<file path="config.mk">
export PLATFORM = asap7
export DESIGN_NAME = sys_skew_feeder
export DESIGN_NICKNAME = d
export VERILOG_FILES = /design/src/rtl/sys_feeder_pkg.sv /design/src/rtl/sys_skew_lane.sv /design/src/rtl/sys_skew_feeder.sv
export SDC_FILE = /design/constraint.sdc
export NUM_CORES = 1
export LEC_CHECK = 0
export BUFFER_PORTS_ARGS = -buffer_cell BUFx2_ASAP7_75t_R
export CORE_MARGIN = 1
export CORE_UTILIZATION = 56
export CORNER = BC
export DETAILED_ROUTE_END_ITERATION = 12
export HOLD_SLACK_MARGIN = 10.0
export PLACE_DENSITY_LB_ADDON = 0.08
export SLEW_MARGIN = 20
export SYNTH_ARGS = -nofsm -noshare
export SYNTH_HDL_FRONTEND = slang
export SYNTH_SLANG_ARGS = --single-unit
</file>
<file path="constraint.sdc">
# times in ps, capacitances in fF
create_clock -name clk -period 360 [get_ports clk]
set_clock_uncertainty 20 [all_clocks]
set_input_delay 18 -clock clk [delete_from_list [all_inputs] [get_ports clk]]
set_output_delay 18 -clock clk [all_outputs]
set_load 1 [all_outputs]
</file>
<file path="src/rtl/sys_feeder_pkg.sv">
// Shared types and helpers for the systolic skew feeder: FSM state encoding and beat count.
package sys_feeder_pkg;

    typedef enum logic [1:0] {
        IDLE  = 2'd0,
        FEED  = 2'd1,
        DRAIN = 2'd2
    } feeder_state_e;

    // FEED covers 2*ms-1 beats, DRAIN adds ms-1 all-zero beats to flush the array.
    function automatic int beat_count(input int ms);
        return 3 * ms - 2;
    endfunction

endpackage

</file>
<file path="src/rtl/sys_skew_lane.sv">
// One skew lane: given the beat counter, emits vec_i[k-LANE] when that index is in range, else 0.
module sys_skew_lane #(
    parameter int n           = 8,
    parameter int matrix_size = 4,
    parameter int LANE        = 0,
    parameter int KW          = 4
) (
    input  logic                en_i,
    input  logic [KW-1:0]       k_i,
    input  logic signed [n-1:0] vec_i [matrix_size],
    output logic signed [n-1:0] elem_o
);

    always_comb begin
        elem_o = '0;
        for (int e = 0; e < matrix_size; e++) begin
            if (en_i && (k_i == KW'(e + LANE))) begin
                elem_o = vec_i[e];
            end
        end
    end

endmodule

</file>
<file path="src/rtl/sys_skew_feeder.sv">
// Captures an A/B matrix pair and streams them diagonally skewed onto a systolic array's edges.
// Optional input stall is compiled in with SYS_SKEW_FEEDER_STALL_EN.
module sys_skew_feeder
    import sys_feeder_pkg::*;
#(
    parameter int n           = 8,
    parameter int matrix_size = 4
) (
    input  logic                clk,
    input  logic                rst,
`ifdef SYS_SKEW_FEEDER_STALL_EN
    input  logic                stall,
`endif
    input  logic                in_valid,
    output logic                in_ready,
    input  logic signed [n-1:0] dataA_in [matrix_size][matrix_size],
    input  logic signed [n-1:0] dataB_in [matrix_size][matrix_size],
    output logic signed [n-1:0] a_edge [matrix_size],
    output logic signed [n-1:0] b_edge [matrix_size],
    output logic                edge_valid,
    output logic                edge_first,
    output logic                edge_last
);

    localparam int KW = $clog2(3 * matrix_size);
    localparam logic [KW-1:0] K_FEED_END = KW'(2 * matrix_size - 2);
    localparam logic [KW-1:0] K_LAST     = KW'(beat_count(matrix_size) - 1);

    feeder_state_e state_q, state_d;
    logic [KW-1:0] k_q, k_d;
    logic signed [n-1:0] a_q [matrix_size][matrix_size];
    logic signed [n-1:0] a_d [matrix_size][matrix_size];
    logic signed [n-1:0] b_q [matrix_size][matrix_size];
    logic signed [n-1:0] b_d [matrix_size][matrix_size];
    logic signed [n-1:0] b_col [matrix_size][matrix_size];
    logic signed [n-1:0] lane_a [matrix_size];
    logic signed [n-1:0] lane_b [matrix_size];
    logic edge_valid_q, edge_first_q, edge_last_q;
    logic run;

`ifdef SYS_SKEW_FEEDER_STALL_EN
    assign run = ~stall;
`else
    assign run = 1'b1;
`endif

    assign in_ready   = (state_q == IDLE) && run;
    assign edge_valid = edge_valid_q && run;
    assign edge_first = edge_first_q;
    assign edge_last  = edge_last_q;

    always_comb begin
        state_d = state_q;
        k_d     = k_q;
        a_d     = a_q;
        b_d     = b_q;
        if (run) begin
            case (state_q)
                IDLE: begin
                    if (in_valid) begin
                        state_d = FEED;
                        k_d     = '0;
                        a_d     = dataA_in;
                        b_d     = dataB_in;
                    end
                end
                FEED: begin
                    k_d = k_q + 1'b1;
                    if (k_q == K_FEED_END) begin
                        state_d = DRAIN;
                    end
                end
                DRAIN: begin
                    if (k_q == K_LAST) begin
                        state_d = IDLE;
                        k_d     = '0;
                    end else begin
                        k_d = k_q + 1'b1;
                    end
                end
                default: begin
                    state_d = IDLE;
                    k_d     = '0;
                end
            endcase
        end
    end

    // Lanes look at next-state values so each beat lands in the output registers on its own edge.
    for (genvar gi = 0; gi < matrix_size; gi++) begin : g_lane
        for (genvar gr = 0; gr < matrix_size; gr++) begin : g_col
            assign b_col[gi][gr] = b_d[gr][gi];
        end

        sys_skew_lane #(
            .n(n), .matrix_size(matrix_size), .LANE(gi), .KW(KW)
        ) u_lane_a (
            .en_i(state_d != IDLE), .k_i(k_d), .vec_i(a_d[gi]), .elem_o(lane_a[gi])
        );

        sys_skew_lane #(
            .n(n), .matrix_size(matrix_size), .LANE(gi), .KW(KW)
        ) u_lane_b (
            .en_i(state_d != IDLE), .k_i(k_d), .vec_i(b_col[gi]), .elem_o(lane_b[gi])
        );
    end

    always_ff @(posedge clk) begin
        if (rst) begin
            state_q      <= IDLE;
            k_q          <= '0;
            a_q          <= '{default: '0};
            b_q          <= '{default: '0};
            a_edge       <= '{default: '0};
            b_edge       <= '{default: '0};
            edge_valid_q <= 1'b0;
            edge_first_q <= 1'b0;
            edge_last_q  <= 1'b0;
        end else if (run) begin
            state_q      <= state_d;
            k_q          <= k_d;
            a_q          <= a_d;
            b_q          <= b_d;
            a_edge       <= lane_a;
            b_edge       <= lane_b;
            edge_valid_q <= (state_d != IDLE);
            edge_first_q <= (state_d == FEED) && (k_d == '0);
            edge_last_q  <= (state_d == DRAIN) && (k_d == K_LAST);
        end
    end

endmodule

</file>
==> impl_results.rst, run 1 <==
.. list-table::
   :header-rows: 1

   * - Metric
     - Value
   * - Number of clock sinks seen by CTS
     - 329
   * - Most numerous cell types in the synthesized netlist
     - DFFHQNx1_ASAP7_75t_R, OA211x2_ASAP7_75t_R, NAND2x1_ASAP7_75t_R
   * - Power per Cell Area
     - 12400 nW/um^2
   * - Number of DRC markers in iteration 0
     - 472
   * - Failing checks
     - negative hold slack
   * - Element type at the critical path end
     - flip-flop
   * - Share of layout cells above drive strength 1
     - 64.1%
   * - Max Slew Vio Count
     - 0
   * - Setup crit start
     - state_q[0]
   * - Status
     - complete, but fails checks
   * - Clock transition at the registers of the reported paths
     - 12 ps
   * - Post-synthesis cell count
     - 1575
   * - Max cap viols
     - 0
   * - Most frequent cell after synthesis
     - DFFHQNx1_ASAP7_75t_R
   * - TritonCTS clock tree
     - done
   * - Number of global-route vias before repair
     - 16.7k
   * - Overflow left after global routing
     - 0
   * - Most used DFF post-synth
     - DFFHQNx1_ASAP7_75t_R
   * - Antenna cell count
     - 0
   * - Number of H-tree levels
     - 2
   * - Number of hold-repair buffers added at the cts stage
     - 401
   * - Area Overhead vs Synth
     - 44.9%
   * - Routed via count
     - 20.2k
   * - Post-synth top area share
     - 45.3%
   * - Post-detailed-routing wire length
     - 6170 um
   * - Flop2flop setup slack
     - 35 ps
   * - WHS
     - -44.3 ps
   * - Reg2Reg Depth
     - 10
   * - Tightest slew margin relative to the limit
     - 29.5%
   * - Worst path setup slack after routing
     - 34.7 ps
   * - Post-synthesis net count
     - 1834
   * - P_leak
     - 198 nW
   * - Pin count of the biggest net entering global routing
     - 100
   * - Inserted Clock Buffers
     - 39
   * - Half-perimeter wire length after detailed placement
     - 3590 um
   * - Count of final setup violators
     - 0
   * - Gpl congestion
     - 0.594
   * - Placeable core region
     - 372 um^2
   * - Path category of the worst min-delay check
     - input port to flip-flop
   * - Reg-to-reg critical path startpoint
     - state_q[0]
   * - Count of cell types in the netlist
     - 27
   * - Cells taking the most area after synthesis
     - DFFHQNx1_ASAP7_75t_R, OA211x2_ASAP7_75t_R, NAND2x1_ASAP7_75t_R
   * - DIE HEIGHT
     - 21.4 um
   * - Flop and latch count out of synthesis
     - 329
   * - Fin util
     - 82.6%
   * - Mean instance size in the synthesized netlist
     - 0.134 um^2
   * - Period minus WS final
     - 325 ps
   * - Setup Buffers After CTS
     - 0
   * - Data required, critical path
     - 404 ps
   * - WS Path Type
     - flip-flop to flip-flop
   * - Starting utilization of the core area
     - 57.0%
   * - Peak VDD IR
     - 4.38 mV
   * - Share of the yosys chip area belonging to registers
     - 45.3%
   * - Number of cells upsized or downsized after cts
     - 0
   * - Sum of negative setup slack
     - 0 ps
   * - Maximum fanout count along the critical path
     - 46
   * - Post-route DRC
     - 0
   * - Final hold violation count
     - 145
   * - Insertion delay to the later sink of the worst-skew pair
     - 72 ps
   * - Residual antenna-violating net count after detailed routing
     - 0
   * - Final worst path period share
     - 90.4%
   * - Number of placed I/O pins
     - 327
   * - Clock Root Buffer
     - BUFx4_ASAP7_75t_R
   * - Number of buffer cells added on primary ports
     - 326
   * - Final #Nets
     - 2977
   * - Global-route total usage across every layer
     - 13.9%
   * - Total iterations of the first detailed-routing run
     - 4
   * - Cell taking the most area after synthesis
     - DFFHQNx1_ASAP7_75t_R
   * - Maximum achievable frequency
     - 3070 MHz
   * - Async SR Flop Fraction
     - 0%
   * - Wirelength per Cell
     - 2.14 um
   * - X dimension of the die
     - 21.4 um
   * - Post-synthesis instance area
     - 212 um^2
   * - End of the critical path
     - a_edge[22]
   * - Startpoint type of the worst setup path
     - flip-flop
   * - Endpoint arrival time on the critical path
     - 370 ps
   * - Pre-CTS setup slack
     - 41.1 ps
   * - Number of synthesis warnings
     - 1
   * - Floorplan row count
     - 71
   * - Worst reg2reg path endpoint
     - a_edge[22]
   * - Global-route wire length before repair
     - 8340 um
   * - Setup repair after global routing missed its margin
     - false
   * - Avg Vias per Cell
     - 7.01
   * - Die area
     - 460 um^2
   * - Measured slew at the worst slew-check pin
     - 225 ps
   * - Max Buffers Root-to-Sink
     - 3
-- cell usage in the layout (no fill, tap or decap), types with 8 or more instances in the layout --
cell type,instances
OR2x2_ASAP7_75t_R,47
BUFx8_ASAP7_75t_R,36
BUFx2_ASAP7_75t_R,1216
OA211x2_ASAP7_75t_R,200
BUFx4f_ASAP7_75t_R,8
OA21x2_ASAP7_75t_R,119
AND3x1_ASAP7_75t_R,47
BUFx3_ASAP7_75t_R,21
NOR2x1_ASAP7_75t_R,151
AO32x1_ASAP7_75t_R,80
BUFx6f_ASAP7_75t_R,12
NAND2x1_ASAP7_75t_R,159
AO21x1_ASAP7_75t_R,99
OAI21x1_ASAP7_75t_R,19
OAI22x1_ASAP7_75t_R,17
AND2x2_ASAP7_75t_R,78
INVx1_ASAP7_75t_R,73
DFFHQNx1_ASAP7_75t_R,329
-- cells by family (layout without fill, tap and decap cells) --
kind of cell / count (synthesis) / in the layout / synth area share, %
buffers and inverters: 215 / 1380 / 6.45
DFF: 329 / 329 / 45.3
and+or+nand+nor: 492 / 492 / 20.4
xor gates and xnor gates: 2 / 2 / 0.151
AOI/OAI and AO/OA: 537 / 537 / 27.7
-- where the power goes --
| group | switching, mW | leakage (nW) | internal (mW) |
|---|---|---|---|
| clock network | 0.503 | 7.95 | 0.641 |
| logic | 0.483 | 137 | 0.580 |
| registers | 0.0526 | 53.3 | 1.55 |
-- per-layer routing --
layer / up-vias / global-route usage (%) / part of all wire, % / wire, um
M1: 7790 / - / - / -
M3: 1453 / 28.3 / 50 / 3080
M7: - / 0 / 0 / 0
M4: 301 / 4.72 / 12 / 731
M2: 10648 / 31.0 / 34 / 2070
M6: 0 / 0 / 0 / 0
M5: 0 / 4.04 / 4.7 / 290
-- flip-flops by register name (all words and copies together), names as in the netlist --
name / count
a_q: 128
edge_valid_q: 1
b_edge: 32
k_q: 4
state_q: 2
b_q: 128
a_edge: 32
edge_first: 1
edge_last: 1
-- final cells by class --
| class | count | area, um^2 |
|---|---|---|
| Tap cell | 142 | 4.14 |
| Clock buffer | 61 | 9.26 |
| Inverter | 76 | 3.38 |
| Multi-Input combinational cell | 1031 | 102 |
| Fill cell | 1663 | 64.7 |
| Clock inverter | 2 | 0.175 |
| Sequential cell | 329 | 95.9 |
| Timing Repair Buffer | 1241 | 91.6 |
-- how the worst min path moves through the flow --
stage	start	endpoint	slack, ps	cells past startpoint
4_1_cts	dataB_in[106]	b_q[106]	-50	3
3_5_place_dp	dataA_in[90]	a_q[90]	21	2
6_report	dataA_in[79]	a_q[79]	-44	4
3_3_place_gp	dataB_in[113]	b_q[113]	21	2
2_1_floorplan	dataA_in[0]	a_q[0]	9	1
5_1_grt	dataA_in[79]	a_q[79]	-48	4
-- through the flow --
stage / power [mW] / instance area (um^2) / cells
after floorplan: 2.24 / 212 / 1575
after global placement: 2.38 / 233 / 1937
after detailed placement: 2.39 / 233 / 1937
after CTS: 3.61 / 272 / 2401
after global routing: 3.89 / 307 / 2882
final: 3.81 / 307 / 2882
-- worst max-delay path, cell delays in order, from the launching register on --
cell and delay, ps:
DFFHQNx1_ASAP7_75t_R 57, AND2x2_ASAP7_75t_R 33, NAND2x2_ASAP7_75t_R 16, BUFx6f_ASAP7_75t_R 28
BUFx3_ASAP7_75t_R 44, NOR2x1_ASAP7_75t_R 14, BUFx2_ASAP7_75t_R 17, AO21x1_ASAP7_75t_R 16
BUFx2_ASAP7_75t_R 17, OAI22x1_ASAP7_75t_R 9, OA21x2_ASAP7_75t_R 20
No activity file was read; power rests on OpenSTA's default activity.
==> run 2, diff against run 1 <==
- CORE_UTILIZATION: 56 -> 35
==> run 2 against run 1 <==
Highest routed layer unchanged. Sequential cell count stayed put. Fmax is 0.62% lower. Via count is 4.7% lower. Final cell count is 0.49% higher. Total power is 0.99% lower. Wire length is 2.6% higher. Sequential share of layout area is 0.053 points lower. Largest power group unchanged. Design area is 0.17% higher. Worst hold slack better by 5.8 ps. The flow still finishes with violations (negative hold slack). Die area is 54% higher. Clock power hardly changed.
==> impl_results.rst, run 2 (synthesis gave the netlist of run 1 again) <==
.. list-table::
   :header-rows: 1

   * - Metric
     - Value
   * - Reg2Reg Depth
     - 9
   * - Number of cells upsized or downsized after cts
     - 0
   * - Post-detailed-routing wire length
     - 6330 um
   * - Inserted Clock Buffers
     - 19
   * - Endpoint arrival time on the critical path
     - 367 ps
   * - Area Overhead vs Synth
     - 45.2%
   * - Starting utilization of the core area
     - 35.5%
   * - Number of H-tree levels
     - 1
   * - Path category of the worst min-delay check
     - input port to flip-flop
   * - Pre-CTS setup slack
     - 44.9 ps
   * - Share of layout cells above drive strength 1
     - 63.8%
   * - Top Registers
     - a_q x128, b_q x128
   * - Startpoint type of the worst setup path
     - flip-flop
   * - Global-route wire length before repair
     - 8910 um
   * - Die area
     - 708 um^2
   * - Max Buffers Root-to-Sink
     - 3
   * - Period minus WS final
     - 327 ps
   * - Failing checks
     - negative hold slack
   * - Maximum achievable frequency
     - 3060 MHz
   * - Worst reg2reg path endpoint
     - b_edge[19]
   * - Number of hold-repair buffers added at the cts stage
     - 406
   * - Final hold violation count
     - 155
   * - Peak VDD IR
     - 5.54 mV
   * - Total iterations of the first detailed-routing run
     - 3
   * - Final worst path period share
     - 90.9%
   * - Setup crit start
     - state_q[0]
   * - Placeable core region
     - 597 um^2
   * - Wirelength per Cell
     - 2.19 um
   * - Clock transition at the registers of the reported paths
     - 14 ps
   * - Pin count of the biggest net entering global routing
     - 68
   * - Sum of negative setup slack
     - 0 ps
   * - Number of global-route vias before repair
     - 15.5k
   * - Setup Buffers After CTS
     - 0
   * - Buffers & Inverters on Critical Path
     - 3
   * - Antenna cell count
     - 0
   * - Gpl congestion
     - 0.547
   * - Floorplan row count
     - 90
   * - WHS
     - -38.5 ps
   * - Overflow left after global routing
     - 0
   * - P_leak
     - 199 nW
   * - Number of placed I/O pins
     - 327
   * - M3 layer wire length in the routed design
     - 2620 um
   * - Power per Cell Area
     - 12300 nW/um^2
   * - Final #Nets
     - 2963
   * - Element type at the critical path end
     - flip-flop
   * - Slowest-stage cell, CP
     - DFFHQNx1_ASAP7_75t_R
   * - Maximum fanout count along the critical path
     - 67
   * - TritonCTS clock tree
     - done
   * - Most common library cell in the layout ignoring fill and taps
     - BUFx2_ASAP7_75t_R
   * - Routed via count
     - 19.2k
   * - Count of final setup violators
     - 0
   * - Cells along the critical path
     - AND2x2 > NAND2x2 > BUFx6f > NOR2x1 > BUFx2 > AO21x1 > BUFx2 > OAI22x1 > OA21x2
   * - Max cap viols
     - 0
   * - Measured slew at the worst slew-check pin
     - 165 ps
   * - Setup repair after global routing missed its margin
     - false
   * - X dimension of the die
     - 26.6 um
   * - Number of clock sinks seen by CTS
     - 329
   * - Clock Root Buffer
     - BUFx8_ASAP7_75t_R
   * - Tightest slew margin relative to the limit
     - 48.4%
   * - Number of DRC markers in iteration 0
     - 360
   * - Insertion delay to the later sink of the worst-skew pair
     - 70 ps
   * - CP dominant cell by count
     - BUFx2_ASAP7_75t_R
   * - M4 wire len
     - 490 um
   * - Post-route DRC
     - 0
   * - Depth of the critical timing path with buffers and inverters included
     - 9
   * - Delay of the slowest critical-path stage
     - 58 ps
   * - Residual antenna-violating net count after detailed routing
     - 0
   * - Delay-heaviest family, CP
     - simple AND/OR/NAND/NOR gates
   * - Avg Vias per Cell
     - 6.65
   * - WS Path Type
     - flip-flop to flip-flop
   * - Half-perimeter wire length after detailed placement
     - 4200 um
   * - Status
     - complete, but fails checks
   * - DIE HEIGHT
     - 26.6 um
   * - Data required, critical path
     - 400 ps
   * - Fillers
     - 3261
   * - Worst path setup slack after routing
     - 32.7 ps
   * - Reg-to-reg critical path startpoint
     - state_q[0]
   * - End of the critical path
     - b_edge[19]
   * - Number of buffer cells added on primary ports
     - 326
   * - Routed length on M2
     - 2960 um
   * - Most used cells in the layout excluding fill and tap cells
     - BUFx2_ASAP7_75t_R, DFFHQNx1_ASAP7_75t_R, OA211x2_ASAP7_75t_R, NAND2x1_ASAP7_75t_R, NOR2x1_ASAP7_75t_R
   * - Max Slew Vio Count
     - 0
   * - Flop2flop setup slack
     - 33 ps
   * - Global-route total usage across every layer
     - 9.99%
run 2: cell types whose count changed in the layout (fill, tap and decap cells not counted), sizes merged:
cell     previous run  this run
BUF              1302      1277
CKINVDC             0         1
run 2: how the worst min path moves through the flow:
stage | startpoint | endpoint | slack [ps] | depth (start not counted)
4_1_cts | dataA_in[73] | a_q[73] | -48 | 4
2_1_floorplan | dataA_in[0] | a_q[0] | 9 | 1
5_1_grt | dataB_in[48] | b_q[48] | -42 | 4
6_report | dataB_in[121] | b_q[121] | -39 | 4
3_5_place_dp | dataA_in[91] | a_q[91] | 22 | 2
3_3_place_gp | dataA_in[94] | a_q[94] | 22 | 2
run 2: through the flow:
step | cell area, um^2 | power [mW] | cells | util (%) | hold slack [ps]
finish | 307 | 3.77 | 2896 | 51.5 | -38.5
global route | 307 | 3.88 | 2896 | 51.5 | -41.5
CTS | 272 | 3.62 | 2410 | 45.6 | -48.5
detailed placement | 234 | 2.40 | 1971 | 39.2 | 21.5
global placement | 234 | 2.40 | 1971 | 39.2 | 21.5
floorplan | 212 | 2.24 | 1575 | - | 9.08
run 2: power breakdown:
group | internal [mW] | switching [mW] | leakage, nW | total (mW)
clock network | 0.600 | 0.516 | 7.79 | 1.12
logic | 0.583 | 0.476 | 138 | 1.06
registers | 1.54 | 0.0514 | 53.3 | 1.60
total | 2.73 | 1.04 | 199 | 3.77
run 2: final cells by class:
class | instances | area, um^2 | area share (%)
multi-input combinational | 1031 | 102 | 33.3
sequential | 329 | 95.9 | 31.2
timing repair buffer | 1247 | 92.3 | 30.0
clock buffer | 30 | 7.68 | 2.50
tap | 180 | 5.25 | 1.71
inverter | 76 | 3.38 | 1.10
clock inverter | 3 | 0.496 | 0.161
run 2: worst reg2reg max path: cells and delay by family (launching register included):
kind | cells | stage delay (ps)
buffers and inverters | 3 | 77
DFF | 1 | 58
AOI/OAI and AO/OA | 3 | 50
and+or+nand+nor | 3 | 114
run 2: metal layers:
metal / global-route usage (%) / vias to the layer above / part of all wire [%]
M1: - / 7752 / -
M2: 27.7 / 10293 / 47
M3: 16.7 / 993 / 41
M4: 2.30 / 207 / 7.7
M5: 2.63 / 0 / 4.1
M6: 0 / 0 / 0
M7: 0 / - / 0
==> run 3, diff against run 2 <==
- ABC_AREA: unset -> 1
- CORE_ASPECT_RATIO: unset -> 2
==> run 3 against run 2 <==
The flow still finishes with violations (negative hold slack). Sequential power hardly changed. Utilization is 0.38 points higher. First-iteration DRC count is 28% lower. Critical path type unchanged.
==> impl_results.rst, run 3 <==
.. list-table::
   :header-rows: 1

   * - Metric
     - Value
   * - Reg area
     - 95.9 um^2
   * - Max Slew Vio Count
     - 0
   * - Post-detailed-routing wire length
     - 6690 um
   * - Power per Cell Area
     - 11500 nW/um^2
   * - Endpoint arrival time on the critical path
     - 347 ps
   * - Insertion delay to the later sink of the worst-skew pair
     - 69 ps
   * - Number of DRC markers in iteration 0
     - 259
   * - Routed via count
     - 20.0k
   * - Number of cells in the finished layout apart from fillers
     - 3430
   * - Post-detailed-placement cell area
     - 272 um^2
   * - Final worst path period share
     - 86.0%
   * - Placeable core region
     - 687 um^2
   * - Data required, critical path
     - 397 ps
   * - Total iterations of the first detailed-routing run
     - 3
   * - Final hold violation count
     - 128
   * - Async SR Flop Fraction
     - 0%
   * - Number of placed I/O pins
     - 327
   * - Period minus WS final
     - 310 ps
   * - Count of final setup violators
     - 0
   * - Path category of the worst min-delay check
     - input port to flip-flop
   * - Tightest slew margin relative to the limit
     - 65.0%
   * - Peak VDD IR
     - 5.26 mV
   * - Top Registers
     - a_q x128, b_q x128
   * - Cell taking the most area after synthesis
     - DFFHQNx1_ASAP7_75t_R
   * - Avg Vias per Cell
     - 5.83
   * - Number of global-route vias before repair
     - 17.5k
   * - Post-synthesis cell count
     - 1823
   * - Starting utilization of the core area
     - 35.3%
   * - Delay of the slowest critical-path stage
     - 46 ps
   * - Startpoint type of the worst setup path
     - flip-flop
   * - Most used cells in the layout excluding fill and tap cells
     - BUFx2_ASAP7_75t_R, NOR2x1_ASAP7_75t_R, DFFHQNx1_ASAP7_75t_R, AO21x1_ASAP7_75t_R, NOR3x1_ASAP7_75t_R
   * - Inserted Clock Buffers
     - 17
   * - P_leak
     - 196 nW
   * - Switching power as a share of total power
     - 31.9%
   * - Power share of the combinational group
     - 35.4%
   * - Mean instance size in the synthesized netlist
     - 0.133 um^2
   * - Cells along the critical path
     - AND3x1 > INVx3 > BUFx6f > BUFx6f > BUFx6f > NOR2x1 > BUFx2 > AO21x1 > BUFx2 > NOR3x1 > NOR2x1 > AOI21x1
   * - Max Buffers Root-to-Sink
     - 3
   * - Post-synth top area share
     - 39.5%
   * - Most numerous cell types in the synthesized netlist
     - NOR2x1_ASAP7_75t_R, DFFHQNx1_ASAP7_75t_R, AO21x1_ASAP7_75t_R
   * - Number of H-tree levels
     - 1
   * - Count of cell types in the netlist
     - 20
   * - Failing checks
     - negative hold slack
   * - Setup repair after global routing missed its margin
     - false
   * - Maximum fanout count along the critical path
     - 27
   * - CP dominant cell by count
     - BUFx6f_ASAP7_75t_R
   * - Most used DFF post-synth
     - DFFHQNx1_ASAP7_75t_R
   * - WHS
     - -40.6 ps
   * - Residual antenna-violating net count after detailed routing
     - 0
   * - Area of combinational cells with multiple inputs
     - 132 um^2
   * - Measured slew at the worst slew-check pin
     - 112 ps
   * - Most common library cell in the layout ignoring fill and taps
     - BUFx2_ASAP7_75t_R
   * - Part of the total power dissipated in the clock network
     - 25.5%
   * - Clock transition at the registers of the reported paths
     - 17 ps
   * - Wirelength per Cell
     - 1.95 um
   * - Gpl congestion
     - 0.558
   * - Area Overhead vs Synth
     - 46.9%
   * - Overflow left after global routing
     - 0
   * - Post-synthesis instance area
     - 243 um^2
   * - Setup Buffers After CTS
     - 0
   * - Share of layout cells above drive strength 1
     - 47.4%
   * - Sequential share of power
     - 39.1%
   * - Flop and latch count out of synthesis
     - 329
   * - Internal power contribution
     - 2.79 mW
   * - Half-perimeter wire length after detailed placement
     - 4640 um
   * - Cells taking the most area after synthesis
     - DFFHQNx1_ASAP7_75t_R, NOR2x1_ASAP7_75t_R, NOR3x1_ASAP7_75t_R
   * - X dimension of the die
     - 20.6 um
   * - Die area
     - 809 um^2
   * - Post-route DRC
     - 0
   * - Floorplan row count
     - 137
   * - Pin count of the biggest net entering global routing
     - 103
   * - Element type at the critical path end
     - flip-flop
   * - Psw
     - 1.31 mW
   * - Sum of negative setup slack
     - 0 ps
   * - Final #Nets
     - 3406
   * - Share of the yosys chip area belonging to registers
     - 39.5%
   * - Status
     - complete, but fails checks
   * - Clock Root Buffer
     - BUFx8_ASAP7_75t_R
   * - WS Path Type
     - flip-flop to flip-flop
   * - Post-synthesis net count
     - 2082
   * - Slowest-stage cell, CP
     - DFFHQNx1_ASAP7_75t_R
   * - Fillers
     - 3797
   * - TritonCTS clock tree
     - done
   * - Design Area, Final
     - 356 um^2
   * - Global-route total usage across every layer
     - 9.41%
   * - Placed Cells
     - 2346
   * - Most frequent cell after synthesis
     - NOR2x1_ASAP7_75t_R
   * - Maximum achievable frequency
     - 3230 MHz
   * - Number of clock sinks seen by CTS
     - 329
   * - Number of synthesis warnings
     - 1
   * - Global-route wire length before repair
     - 9650 um
   * - Max cap viols
     - 0
   * - Number of buffer cells added on primary ports
     - 326
   * - DIE HEIGHT
     - 39.2 um
   * - Antenna cell count
     - 0
run 3: cell count changes after synthesis, sizes merged, moves of 71 or more:
cell,previous run,this run
OA211,200,0
AO32,80,0
NOR3,2,256
AND2,78,7
AO21,99,257
OA21,119,0
NAND2,161,7
NOR2,151,652
run 3: final cells by class:
cell class,instances,area share [%]
tap,274,2.24
sequential,329,26.9
inverter,84,1.05
clock buffer,28,2.01
multi-input combinational,1264,37.2
timing repair buffer,1451,30.6
run 3: critical path: cells and delay by family, from the launching register on:
family	cells	cell delay, ps
compound gates	2	24
buf+inv	6	125
flops	1	46
simple gates	4	57
run 3: repair_timing:
item / 4_1_cts / 5_1_grt
hold endpoints to repair: 328 / 269
resized for setup: 0 / 0
hold buffers: 480 / 575
run 3: path summary, 6_finish.rpt:
check	from	end	slack, ps	cells after the start
worst min register to register	b_q[16]	b_q[16]	27	2
worst max register to register	state_q[1]	a_edge[28]	50	12
worst max-delay path	state_q[1]	a_edge[28]	50	12
worst min-delay path	dataA_in[56]	a_q[56]	-41	4
run 3: metrics by stage:
stage | total power, mW | utilization, % | setup WS [ps]
2_1_floorplan | 2.47 | - | 93.8
3_3_place_gp | 2.69 | 39.6 | 57.8
3_5_place_dp | 2.69 | 39.6 | 52.6
4_1_cts | 3.90 | 45.7 | 53.9
5_1_grt | 4.22 | 51.9 | 39.1
6_report | 4.10 | 51.9 | 50.5
run 3: metal layers:
| metal | wire length [um] | up-vias | part of all wire (%) | track usage, % |
|---|---|---|---|---|
| M1 | - | 8491 | - | - |
| M2 | 2490 | 10710 | 37 | 19.5 |
| M3 | 3660 | 668 | 55 | 21.8 |
| M4 | 382 | 124 | 5.7 | 2.14 |
| M5 | 152 | 0 | 2.3 | 1.65 |
| M6 | 0 | 0 | 0 | 0 |
| M7 | 0 | - | 0 | 0 |
run 3: kinds of logic after synthesis:
logic type,count (synthesis),share of synthesized area (%)
simple gates,931,41.4
compound gates,331,12.8
flops,329,39.5
buf+inv,230,6.08
xor+xnor,2,0.132
run 3: power groups by stage:
stage               Clock, mW  Combinational [mW]  Sequential, mW
finish                   1.05                1.45            1.60
global placement            0                1.04            1.65
global route             1.10                1.51            1.61
floorplan                   0               0.825            1.64
CTS                      1.06                1.23            1.61
detailed placement          0                1.04            1.65
